`config.mk`:
```
export PLATFORM = asap7
export DESIGN_NAME = seg_scan_driver
export DESIGN_NICKNAME = d
export VERILOG_FILES = /design/src/rtl/seg_scan_driver_pkg.sv /design/src/rtl/seg_scan_driver_decode.sv /design/src/rtl/seg_scan_driver.sv
export SDC_FILE = /design/constraint.sdc
export NUM_CORES = 1
export LEC_CHECK = 0
export ABC_AREA = 1
export BUFFER_PORTS_ARGS = -buffer_cell BUFx2_ASAP7_75t_R
export CAP_MARGIN = 20
export CORE_AREA = 0.8 0.8 19.9 20.1
export CORNER = BC
export CTS_CLUSTER_DIAMETER = 20
export DETAILED_ROUTE_END_ITERATION = 10
export DIE_AREA = 0 0 20.7 20.9
export PLACE_DENSITY = 0.66
export SYNTH_ARGS = -nofsm -noshare
export SYNTH_HDL_FRONTEND = slang
export SYNTH_SLANG_ARGS = --single-unit
```
`constraint.sdc`:
```
# times in ps, capacitances in fF
create_clock -name clk -period 610 [get_ports clk]
set_input_delay 30.5 -clock clk [delete_from_list [all_inputs] [get_ports clk]]
set_output_delay 30.5 -clock clk [all_outputs]
set_load 3 [all_outputs]
```
`src/rtl/seg_scan_driver_pkg.sv`:
```
// Shared definitions for the 7-segment scan driver.
//   GLYPH_TAB : 16-entry glyph table, active-high {g,f,e,d,c,b,a}, entry n at [n]
//   SEG_BLANK : all segments off
//   clog2     : ceiling log2, used to size counters
package seg_scan_driver_pkg;

  localparam logic [6:0] SEG_BLANK = 7'h00;

  // Index 0 is the rightmost element, so entry n is GLYPH_TAB[n].
  // 0-9 are decimal digits; A,b,C,d,E,F follow.
  localparam logic [15:0][6:0] GLYPH_TAB = {
    7'h71, 7'h79, 7'h5E, 7'h39, 7'h7C, 7'h77, 7'h6F, 7'h7F,
    7'h07, 7'h7D, 7'h6D, 7'h66, 7'h4F, 7'h5B, 7'h06, 7'h3F
  };

  function automatic int clog2(input int value);
    int r;
    r = 0;
    for (int i = 0; i < 31; i++) begin
      if ((1 << i) < value) r = i + 1;
    end
    return r;
  endfunction

endpackage

```
`src/rtl/seg_scan_driver_decode.sv`:
```
// Nibble to 7-segment glyph decoder (combinational, active-high).
//   nibble   : digit value 0..15
//   hex_mode : 1 = show A..F for 10..15, 0 = blank for 10..15
//   glyph    : {g,f,e,d,c,b,a}, 1 = segment on
module seg_scan_driver_decode
  import seg_scan_driver_pkg::*;
(
  input  logic [3:0] nibble,
  input  logic       hex_mode,
  output logic [6:0] glyph
);

  always_comb begin
    glyph = GLYPH_TAB[nibble];
    if (!hex_mode && (nibble > 4'd9)) glyph = SEG_BLANK;
  end

endmodule

```
`src/rtl/seg_scan_driver.sv`:
```
// Time-multiplexed 7-segment scan driver for N_DIGITS digits with frame-coherent
// shadow loading, per-digit enable / decimal point / blink, leading-zero
// suppression and an anti-ghosting blank interval at the start of every slot.
//   clk, rst   : clock, asynchronous active-high reset
//   load       : capture digit_val/digit_en/dp_en/blink_en/lz_en into pending
//   digit_val  : nibble i = value of digit i (digit 0 rightmost)
//   digit_en   : 1 = digit shown
//   dp_en      : 1 = decimal point lit
//   blink_en   : 1 = digit blinks
//   lz_en      : 1 = suppress leading zeros
//   seg_an     : one-hot digit select (polarity per ACTIVE_LOW)
//   seg_cat    : {dp,g,f,e,d,c,b,a} (polarity per ACTIVE_LOW)
//   frame_tick : 1-clk pulse when the slot index wraps to 0
// Handshake: load is a single-cycle strobe with no back-pressure; every cycle it
// is high the inputs are captured, and the last capture before a frame start wins.
module seg_scan_driver
  import seg_scan_driver_pkg::*;
#(
  parameter int N_DIGITS     = 8,
  parameter int CLK_DIV      = 6250,
  parameter int BLANK_CYC    = 16,
  parameter int BLINK_FRAMES = 64,
  parameter int HEX_MODE     = 0,
  parameter int ACTIVE_LOW   = 1
) (
  input  logic                  clk,
  input  logic                  rst,
  input  logic                  load,
  input  logic [4*N_DIGITS-1:0] digit_val,
  input  logic [N_DIGITS-1:0]   digit_en,
  input  logic [N_DIGITS-1:0]   dp_en,
  input  logic [N_DIGITS-1:0]   blink_en,
  input  logic                  lz_en,
  output logic [N_DIGITS-1:0]   seg_an,
  output logic [7:0]            seg_cat,
  output logic                  frame_tick
);

  localparam int IDX_W = (clog2(N_DIGITS) < 1) ? 1 : clog2(N_DIGITS);
  localparam int DIV_W = (clog2(CLK_DIV) < 1) ? 1 : clog2(CLK_DIV);
  localparam int BLK_W = clog2(BLINK_FRAMES) + 1;

  localparam logic [IDX_W-1:0] IDX_LAST  = IDX_W'(N_DIGITS - 1);
  localparam logic [DIV_W-1:0] DIV_LAST  = DIV_W'(CLK_DIV - 1);
  localparam logic [DIV_W-1:0] BLANK_END = DIV_W'(BLANK_CYC);
  localparam logic [BLK_W-1:0] BLK_LAST  = BLK_W'(BLINK_FRAMES - 1);
  localparam logic             POL       = (ACTIVE_LOW != 0);

  // Scan timing
  logic [DIV_W-1:0] div_cnt;
  logic [IDX_W-1:0] idx;
  logic             slot_end;
  logic             frame_start;

  // Blink
  logic [BLK_W-1:0] blink_cnt;
  logic             blink_ph;

  // Pending (written by load) and shadow (displayed) register sets
  logic [4*N_DIGITS-1:0] pd_val, sh_val;
  logic [N_DIGITS-1:0]   pd_en, sh_en;
  logic [N_DIGITS-1:0]   pd_dp, sh_dp;
  logic [N_DIGITS-1:0]   pd_blink, sh_blink;
  logic                  pd_lz, sh_lz;
  logic                  pend_vld;
  // Cleared by reset, set on the first shadow load; until then the display is
  // completely dark, anodes included.
  logic                  sh_vld;

  // Current-digit decode
  logic [N_DIGITS-1:0] lz_blank;
  logic                above_clear;
  logic [3:0]          cur_val;
  logic                cur_en, cur_dp, cur_blink, cur_lz;
  logic [6:0]          glyph;
  logic                en_blank;
  logic                lit;
  logic [N_DIGITS-1:0] an_next;
  logic [7:0]          cat_next;

  assign slot_end    = (div_cnt == DIV_LAST);
  assign frame_start = slot_end && (idx == IDX_LAST);

  always_ff @(posedge clk or posedge rst) begin
    if (rst) begin
      div_cnt <= '0;
      idx     <= '0;
    end else if (slot_end) begin
      div_cnt <= '0;
      idx     <= (idx == IDX_LAST) ? '0 : idx + IDX_W'(1);
    end else begin
      div_cnt <= div_cnt + DIV_W'(1);
    end
  end

  always_ff @(posedge clk or posedge rst) begin
    if (rst) begin
      blink_cnt <= '0;
      blink_ph  <= 1'b0;
    end else if (frame_start) begin
      if (blink_cnt == BLK_LAST) begin
        blink_cnt <= '0;
        blink_ph  <= ~blink_ph;
      end else begin
        blink_cnt <= blink_cnt + BLK_W'(1);
      end
    end
  end

  // Shadow only ever changes at a frame start, so one frame never mixes data
  // from two loads. A load on the frame-start edge goes straight to shadow and
  // supersedes anything still waiting in pending.
  always_ff @(posedge clk or posedge rst) begin
    if (rst) begin
      pd_val   <= '0;
      pd_en    <= '0;
      pd_dp    <= '0;
      pd_blink <= '0;
      pd_lz    <= 1'b0;
      pend_vld <= 1'b0;
      sh_val   <= '0;
      sh_en    <= '0;
      sh_dp    <= '0;
      sh_blink <= '0;
      sh_lz    <= 1'b0;
      sh_vld   <= 1'b0;
    end else if (frame_start && load) begin
      sh_val   <= digit_val;
      sh_en    <= digit_en;
      sh_dp    <= dp_en;
      sh_blink <= blink_en;
      sh_lz    <= lz_en;
      sh_vld   <= 1'b1;
      pend_vld <= 1'b0;
    end else if (load) begin
      pd_val   <= digit_val;
      pd_en    <= digit_en;
      pd_dp    <= dp_en;
      pd_blink <= blink_en;
      pd_lz    <= lz_en;
      pend_vld <= 1'b1;
    end else if (frame_start && pend_vld) begin
      sh_val   <= pd_val;
      sh_en    <= pd_en;
      sh_dp    <= pd_dp;
      sh_blink <= pd_blink;
      sh_lz    <= pd_lz;
      sh_vld   <= 1'b1;
      pend_vld <= 1'b0;
    end
  end

  // Leading-zero mask, walking down from the most significant digit. A digit
  // stops the suppression only if it is enabled and non-zero; digit 0 is never
  // suppressed.
  always_comb begin
    lz_blank    = '0;
    above_clear = 1'b1;
    for (int i = N_DIGITS - 1; i >= 0; i--) begin
      if ((i > 0) && sh_lz && above_clear && (sh_val[4*i +: 4] == 4'd0))
        lz_blank[i] = 1'b1;
      if (sh_en[i] && (sh_val[4*i +: 4] != 4'd0))
        above_clear = 1'b0;
    end
  end

  always_comb begin
    cur_val   = '0;
    cur_en    = 1'b0;
    cur_dp    = 1'b0;
    cur_blink = 1'b0;
    cur_lz    = 1'b0;
    for (int i = 0; i < N_DIGITS; i++) begin
      if (idx == IDX_W'(i)) begin
        cur_val   = sh_val[4*i +: 4];
        cur_en    = sh_en[i];
        cur_dp    = sh_dp[i];
        cur_blink = sh_blink[i];
        cur_lz    = lz_blank[i];
      end
    end
  end

  seg_scan_driver_decode u_decode (
    .nibble   (cur_val),
    .hex_mode (HEX_MODE != 0),
    .glyph    (glyph)
  );

  // Enable and blink blank the whole digit; value and leading-zero blanking
  // leave the decimal point alone.
  assign en_blank = !cur_en || (cur_blink && blink_ph);
  assign lit      = sh_vld && (div_cnt >= BLANK_END);

  always_comb begin
    an_next  = '0;
    cat_next = '0;
    if (lit) begin
      for (int i = 0; i < N_DIGITS; i++) an_next[i] = (idx == IDX_W'(i));
      cat_next[6:0] = (en_blank || cur_lz) ? SEG_BLANK : glyph;
      cat_next[7]   = cur_dp && !en_blank;
    end
  end

  always_ff @(posedge clk or posedge rst) begin
    if (rst) begin
      seg_an     <= {N_DIGITS{POL}};
      seg_cat    <= {8{POL}};
      frame_tick <= 1'b0;
    end else begin
      seg_an     <= an_next ^ {N_DIGITS{POL}};
      seg_cat    <= cat_next ^ {8{POL}};
      frame_tick <= frame_start;
    end
  end

endmodule

```
==> results of run 1 <==
-- state kept, by name (all words and copies together) (netlist names), 3 cells and up --
signal and count:
blink_cnt 7, div_cnt 13, idx 3, pd_blink 8
pd_dp 8, pd_en 8, pd_val 32, seg_an 8
seg_cat 8, sh_blink 8, sh_dp 8, sh_en 8
sh_val 32
-- per-layer routing --
metal | share of wire | vias to the layer above | wire (µm)
M7 | 0 | - | 0
M6 | 0 | 0 | 0
M5 | 0.018 | 0 | 49
M4 | 0.075 | 65 | 208
M3 | 0.49 | 504 | 1371
M2 | 0.41 | 5292 | 1142
M1 | - | 3604 | -
-- path summary, 6_finish.rpt --
check | slack (ps) | to | depth (start not counted) | from
min in group clk | 3 | sh_val[28] | 5 | digit_val[28]
hold / removal | -0.7 | blink_ph | 2 | rst
hold reg to reg | 41 | sh_vld | 1 | sh_vld
setup / recovery | 167 | blink_cnt[1] | 7 | idx[2]
max in group asynchronous | 476 | pd_en[2] | 3 | rst
setup reg to reg | 167 | blink_cnt[1] | 7 | idx[2]
-- logic make-up after synthesis --
group / Yosys count / share of synthesized area
simple gates: 387 / 0.2821
flops: 157 / 0.4495
compound gates: 240 / 0.1854
xor+xnor: 12 / 0.01453
other cells: 1 / 0.0003303
buf+inv: 151 / 0.06816
-- timing repair --
action | 4_1_cts | 5_1_grt
hold buffers | 114 | 5
hold endpoints to repair | 114 | 8
setup buffers | 0 | 0
-- critical path, stage by stage (launching register included) --
cell and delay, ps:
DFFASRHQNx1 106, INVx4 38, NAND2x2 79, NOR2x2 36
BUFx3 56, INVx1 36, OA21x2 24, NOR2x1 7
-- power by group --
group	switching (mW)	internal, mW
clock network	0.164	0.201
logic	0.0513	0.0474
registers	0.00955	0.319
-- area by class of cell --
class | count | area [µm²]
Sequential cell | 157 | 59.52
Inverter | 88 | 4.097
Clock buffer | 21 | 4.141
Fill cell | 1866 | 206.4
Clock inverter | 10 | 1.152
Tie cell | 157 | 6.867
Timing Repair Buffer | 206 | 15.29
Multi-Input combinational cell | 639 | 63.83
Tap cell | 142 | 4.141
-- layout by cell type, fill, tap and decap left out, types with 2 or more instances in the layout --
cell type,count
AND2x2,63
AND3x1,6
AND4x1,4
AND5x1,2
AO21x1,129
AOI211x1,2
AOI21x1,12
AOI22x1,9
BUFx10,16
BUFx12,3
BUFx2,196
BUFx3,9
BUFx6f,2
DFFASRHQNx1,157
INVx1,78
INVx2,5
INVx3,4
INVx4,6
INVx5,4
NAND2x1,55
NAND2x2,5
NAND3x1,17
NOR2x1,156
NOR2x2,10
NOR3x1,5
OA21x2,14
OA22x2,2
OAI21x1,69
OAI22x1,3
OR4x1,62
TIEHIx1,157
XOR2x2,11
-- through the flow --
step                      instances    util
after floorplan                1104       -
final                          1420  0.4352
after global placement         1270  0.3970
after global routing           1420  0.4352
after CTS                      1415  0.4342
after detailed placement       1270  0.3970
==> flow_summary.yaml, run 1 <==
drt:
  drt_iter0_drc: 187
  via_per_inst: 6.665
  first_pass_iters: 4
  wl_um: 2771
  drc: 0
  drtAntennaViolNets: 0
  vias: 9465
  wl_per_cell_um: 1.951
run_status:
  status: "complete, but fails checks"
  violations: "negative hold slack"
floorplan:
  ios: 77
  core_area_um2: 365.4
  die_h_um: 20.90
  start_util: 0.3624
  die_width_um: 20.70
  dieArea_um2: 432.6
  rows: 71
sta:
  slew_headroom: 0.1914
  clock_skew_ps: 4.976
  period_share: 0.7261
  rsz0062_at_grt: "no"
  period_needed_ps: 442.9
  max_freq_mhz: 2258
  hold_viol: 1
  setup_tns_ps: 0
  worstMarginPinSlew_ps: 258.8
  worst_slack_ps: 167.1
  whs_ps: -0.7302
  final-setup-viol-count: 0
  drv_slew: 0
power:
  ir_drop_uv: 1832
  p_leak_nw: 87.53
  p_total_mw: 0.7921
  power_per_cell_area_mw_per_mm2: 4980
synth:
  avgSynthCellArea_um2: 0.1397
  synth_seq_cells: 157
  synth_area_leaders: "DFFASRHQNx1, NOR2x1, AO21x1"
  synth_warnings: 1
  yosysTopAreaCell: "DFFASRHQNx1"
  post_synth_num_cell_types: 33
  post-synth-top-count-cell: "DFFASRHQNx1"
  synth_commonest_cells: "DFFASRHQNx1, NOR2x1, AO21x1, INVx1, OAI21x1"
  synth_cells: 948
  synth_ff_type: "DFFASRHQNx1"
  yosysSeqAreaShare: 0.4495
  syn_area_um2: 132.4
  synthArstFlopShare: 1.000
  synth_top_area_share: 0.4495
final_layout:
  nets: 1326
  drive_gt1_frac: 0.2770
  design_area_um2: 159.0
  syn_to_final_growth_pct: 20.11
  insertedDiodeCount: 0
placement:
  place_area_um2: 145.1
  port_buffers: 76
  dp_hpwl_um: 1899
  pre_cts_slack_ps: 191.5
  gp_congestion: 0.5691
global_route:
  grt_pass1_vias: 8626
  grt_max_degree: 96
  grt_pass1_wl_um: 4398
  grt_busiest_layer: "M2"
  grt_util_m4: 0.01847
  grtUsageTotal: 0.07917
  grtUsagem2: 0.1961
  gr-total-overflow: 0
  grtUsagem3: 0.1566
cts:
  cts_resized: 0
  cts-root-buf: "BUFx4"
  clk_latency_ps: 65
  path_clk_slew_ps: 15
  numCtsBuffers: 17
  cts_sinks: 157
  cts.path.max_buffers: 2
  cts_tree: "built"
  htreeDepth: 4
setup_path:
  critPathKind: "reg2reg"
  start_kind: "flip-flop"
  required_ps: 668
  crit_arrival_ps: 501
  crit_fanout: 68
  critPathCaptureType: "flip-flop"
flow_run:
  maxCapViolations: 0
min_path:
  min_path_type: "in2async"
Note: power is estimated with default switching activity, not from simulation.
==> inputs of run 2 (changes only) <==
- ABC_AREA: 1 -> 0
- CORE_AREA: 0.8 0.8 19.9 20.1 -> 0.8 0.8 18.5 18.7
- DIE_AREA: 0 0 20.7 20.9 -> 0 0 19.3 19.5
- PLACE_DENSITY: 0.66 -> 0.69
- clock period: 610 -> 390 ps (I/O delays scaled with it)
==> flow_summary.yaml, run 2 <==
setup_path:
  crit_fanout: 52
  cp_slowest_stage_delay_ps: 53
  start_kind: "flip-flop"
  critical_path_buf_inv_count: 3
  rr_worst_depth: 8
  critPathKind: "reg2reg"
  slowest_stage: "OR5x1"
  critPathCaptureType: "flip-flop"
  required_ps: 438
  path_cells: "AND5x1, INVx1, OR5x1, OR2x2, NAND2x2, BUFx24, OA21x2, BUFx2"
  critical_path.top_delay_family: "simple AND/OR/NAND/NOR gates"
  path_depth: 8
  crit_arrival_ps: 368
synth:
  post-synth-top-count-cell: "DFFASRHQNx1"
  synth_commonest_cells: "DFFASRHQNx1, INVx1, OA21x2, NAND2x1, AO22x1"
  synth_area_leaders: "DFFASRHQNx1, AO22x1, AOI22x1"
  avgSynthCellArea_um2: 0.1583
  syn_area_um2: 114.6
  synth_cells: 724
  synth_top_area_share: 0.5193
  synthArstFlopShare: 1.000
  synth_seq_cells: 157
  yosysTopAreaCell: "DFFASRHQNx1"
  yosysSeqAreaShare: 0.5193
  synth_warnings: 1
  post_synth_num_cell_types: 37
  synth_ff_type: "DFFASRHQNx1"
placement:
  port_buffers: 76
  dp_hpwl_um: 1576
  place_inst: 1055
  gp_congestion: 0.5642
final_layout:
  syn_to_final_growth_pct: 28.04
  drive_gt1_frac: 0.3903
  final_cell_mix: "BUFx2, DFFASRHQNx1, TIEHIx1, INVx1, OA21x2"
  fin_util: 0.4663
  nets: 1177
  stdcell_count: 1262
  final_common_cell: "BUFx2"
  insertedDiodeCount: 0
  top_regs: "pd_val: 32 flops, sh_val: 32 flops, div_cnt: 13 flops"
global_route:
  grt_pass1_vias: 7712
  gr-total-overflow: 0
  grtUsageTotal: 0.07710
  grt_max_degree: 84
  grt_pass1_wl_um: 3745
min_path:
  min_path_type: "in2reg"
  hold_depth: 5
cts:
  ctsHoldBuffers: 175
  cts_tree: "built"
  cts.path.max_buffers: 2
  postCtsSetupBuffers: 0
  cts-root-buf: "BUFx4"
  numCtsBuffers: 17
  cts_sinks: 157
  htreeDepth: 4
  cts_resized: 0
  clk_latency_ps: 63
  path_clk_slew_ps: 13
sta:
  setup_tns_ps: 0
  worstMarginPinSlew_ps: 208.2
  clock_skew_ps: 4.109
  final-setup-viol-count: 0
  slew_headroom: 0.3495
  period_needed_ps: 319.8
  hold_viol: 0
  period_share: 0.8200
  max_freq_mhz: 3127
  rsz0062_at_grt: "no"
  drv_slew: 0
drt:
  via_per_inst: 6.524
  wl_um: 2310
  drt_iter0_drc: 259
  drtAntennaViolNets: 0
  drc: 0
  first_pass_iters: 4
  vias: 8233
  wl_per_cell_um: 1.830
floorplan:
  core_area_um2: 314.7
  start_util: 0.3642
  die_width_um: 19.30
  die_h_um: 19.50
  ios: 77
  rows: 66
  dieArea_um2: 376.4
run_status:
  status: "complete, no violations"
power:
  power_per_cell_area_mw_per_mm2: 8438
  p_total_mw: 1.238
  ir_drop_uv: 3446
  p_leak_nw: 77.75
flow_run:
  maxCapViolations: 0
run 2: worst paths after layout:
kind                          startpoint    endpoint  slack [ps]
max                           div_cnt[4]   pd_val[8]          70
min                        digit_val[11]  pd_val[11]           6
max reg2reg                   div_cnt[4]   pd_val[8]          70
min reg2reg                       sh_vld      sh_vld          38
max in group asynchronous            rst   sh_val[3]         281
min in group asynchronous            rst   seg_an[2]           8
run 2: layout make-up:
cell class	count	area, µm²
clock inverters	12	1.035
well taps	132	3.849
multi-input cells	421	46.74
repair buffers	271	20.75
flip-flops and latches	157	59.52
fillers	1572	167.9
clock buffers	20	3.907
inverters	92	4.068
tie cells	157	6.867
run 2: cell families (layout without fill, tap and decap cells):
kind of cell / count (synthesis) / after routing / synth area share
compound gates: 230 / 230 / 0.2447
xor+xnor: 18 / 18 / 0.02532
fa+ha+maj: 1 / 1 / 0.001145
buf+inv: 145 / 395 / 0.07252
flops: 157 / 157 / 0.5193
other cells: 1 / 157 / 0.0003817
simple gates: 172 / 172 / 0.1366
run 2: metrics by stage:
| step | hold WS, ps | worst slack [ps] | area [µm²] |
|---|---|---|---|
| 6_report | 6.453 | 70.19 | 146.7 |
| 5_1_grt | 3.163 | 68.54 | 146.7 |
| 4_1_cts | 3.462 | 80.18 | 146.7 |
| 3_5_place_dp | 36.29 | 85.59 | 129.0 |
| 3_3_place_gp | 35.98 | 87.56 | 129.0 |
| 2_1_floorplan | 21.90 | 126.3 | 121.4 |
run 2: where the power goes:
group / switching [mW] / internal (mW) / total, mW
Sequential: 0.0137 / 0.505 / 0.518
Clock: 0.250 / 0.298 / 0.548
Combinational: 0.0832 / 0.0889 / 0.172
Total: 0.347 / 0.891 / 1.24
run 2: metal layers:
| layer | global-route usage | vias to the layer above | routed length [µm] |
|---|---|---|---|
| M2 | 0.1798 | 4599 | 891 |
| M1 | - | 3131 | - |
| M3 | 0.1592 | 441 | 1198 |
| M4 | 0.01938 | 62 | 165 |
| M7 | 0 | - | 0 |
| M5 | 0.01855 | 0 | 54 |
| M6 | 0 | 0 | 0 |
run 2: tightest hold or removal path, cell delays in order:
cell	delay, ps
BUFx2	10
BUFx2	12
BUFx2	13
OA21x2	16
BUFx2	12
==> inputs of run 3 (changes only) <==
- clock period: 390 -> 265 ps (I/O delays scaled with it)
==> flow_summary.yaml, run 3 (synthesis results as in run 2) <==
floorplan:
  start_util: 0.3642
  dieArea_um2: 376.4
  ios: 77
  die_width_um: 19.30
  rows: 66
  die_h_um: 19.50
  core_area_um2: 314.7
drt:
  drc: 0
  vias: 8575
  wl_per_cell_um: 1.799
  first_pass_iters: 4
  via_per_inst: 6.447
  wl_um: 2393
  drt_iter0_drc: 215
  drtAntennaViolNets: 0
sta:
  drv_slew: 0
  period_needed_ps: 258.0
  period_share: 0.9736
  hold_viol: 0
  final-setup-viol-count: 0
  worst_slack_ps: 7.005
  slew_headroom: 0.6903
  clock_skew_ps: 4.139
  worstMarginPinSlew_ps: 99.09
  max_freq_mhz: 3876
global_route:
  grt_pass1_vias: 7944
  grt_pass1_wl_um: 3899
  grt_max_degree: 39
  grtUsageTotal: 0.07922
  gr-total-overflow: 0
cts:
  clk_latency_ps: 63
  cts_resized: 0
  cts_sinks: 157
  htreeDepth: 4
  cts-root-buf: "BUFx4"
  cts.path.max_buffers: 2
  path_clk_slew_ps: 13
  cts_tree: "built"
  numCtsBuffers: 17
placement:
  place_area_um2: 131.3
  dp_hpwl_um: 1668
  place_inst: 1082
  pre_cts_slack_ps: 11.25
  gp_congestion: 0.5504
  port_buffers: 76
setup_path:
  required_ps: 312
  start_kind: "flip-flop"
  critPathKind: "reg2reg"
  crit_fanout: 18
  critPathCaptureType: "flip-flop"
  crit_arrival_ps: 305
power:
  p_leak_nw: 82.46
  p_comb_frac: 0.144
  power_switching_mw: 0.4996
  internal_power_mw: 1.332
  power_frac_clock: 0.440
  swShare: 0.2728
  ir_drop_uv: 4843
  sequentialPowerShare: 0.416
  power_per_cell_area_mw_per_mm2: 12050
final_layout:
  stdcell_count: 1330
  drive_gt1_frac: 0.4249
  nets: 1245
  final_cell_mix: "BUFx2, DFFASRHQNx1, TIEHIx1, INVx1, OA21x2"
  fin_util: 0.4832
  final_common_cell: "BUFx2"
  syn_to_final_growth_pct: 32.67
  insertedDiodeCount: 0
  top_regs: "pd_val: 32 flops, sh_val: 32 flops, div_cnt: 13 flops"
  design_area_um2: 152.0
flow_run:
  maxCapViolations: 0
min_path:
  min_path_type: "in2async"
run_status:
  status: "complete, no violations"
[run 3: timing repair]
action | 4_1_cts | 5_1_grt
endpoints found under the setup margin | 0 | 36
hold endpoints to repair | 152 | 9
setup buffers | 0 | 2
hold buffers | 205 | 9
[run 3: power groups by stage]
stage | registers, mW | logic (mW) | clock network [mW]
2_1_floorplan | 0.780 | 0.142 | 0
3_3_place_gp | 0.777 | 0.184 | 0
3_5_place_dp | 0.777 | 0.186 | 0
4_1_cts | 0.762 | 0.259 | 0.810
5_1_grt | 0.762 | 0.279 | 0.843
6_report | 0.761 | 0.264 | 0.806
[run 3: worst max-delay path, stage by stage (launching register included)]
cell         delay, ps
DFFASRHQNx1         48
AND5x1              33
INVx1                7
OR5x1               34
OR2x2               28
NAND2x2             13
BUFx3               20
BUFx3               29
OA21x2              22
[run 3: metrics by stage]
step                      power [mW]  hold WS (ps)  TNS (ps)
after floorplan               0.9223         15.65         0
after global placement        0.9613         30.80         0
after detailed placement      0.9631         30.92         0
after CTS                      1.831      0.009763         0
after global routing           1.884       0.06354   -0.1942
final                          1.831        0.9553         0
[run 3: cell type report]
class                      count  area (µm²)
fill                        1560       162.6
sequential                   157       59.52
multi-input combinational    421       46.74
timing repair buffer         339       26.07
tie                          157       6.867
clock buffer                  24       4.243
inverter                      92       4.068
tap                          132       3.849
clock inverter                 8      0.6853
[run 3: per-layer routing]
metal / global-route usage / share of wire / vias to the layer above / wire [µm]
M1: - / - / 3267 / -
M2: 0.1942 / 0.40 / 4830 / 948
M3: 0.1598 / 0.51 / 415 / 1232
M4: 0.01749 / 0.069 / 63 / 164
M5: 0.01630 / 0.020 / 0 / 48
M6: 0 / 0 / 0 / 0
M7: 0 / 0 / - / 0
[run 3: worst paths after layout]
| check | from | depth (start not counted) | to | slack [ps] |
|---|---|---|---|---|
| max | div_cnt[7] | 8 | pd_en[1] | 7 |
| max in group asynchronous | rst | 6 | sh_blink[7] | 192 |
| max reg2reg | div_cnt[7] | 8 | pd_en[1] | 7 |
| min reg2reg | sh_vld | 1 | sh_vld | 39 |
| min in group clk | dp_en[2] | 5 | pd_dp[2] | 2 |
| min | rst | 5 | sh_val[27] | 1 |
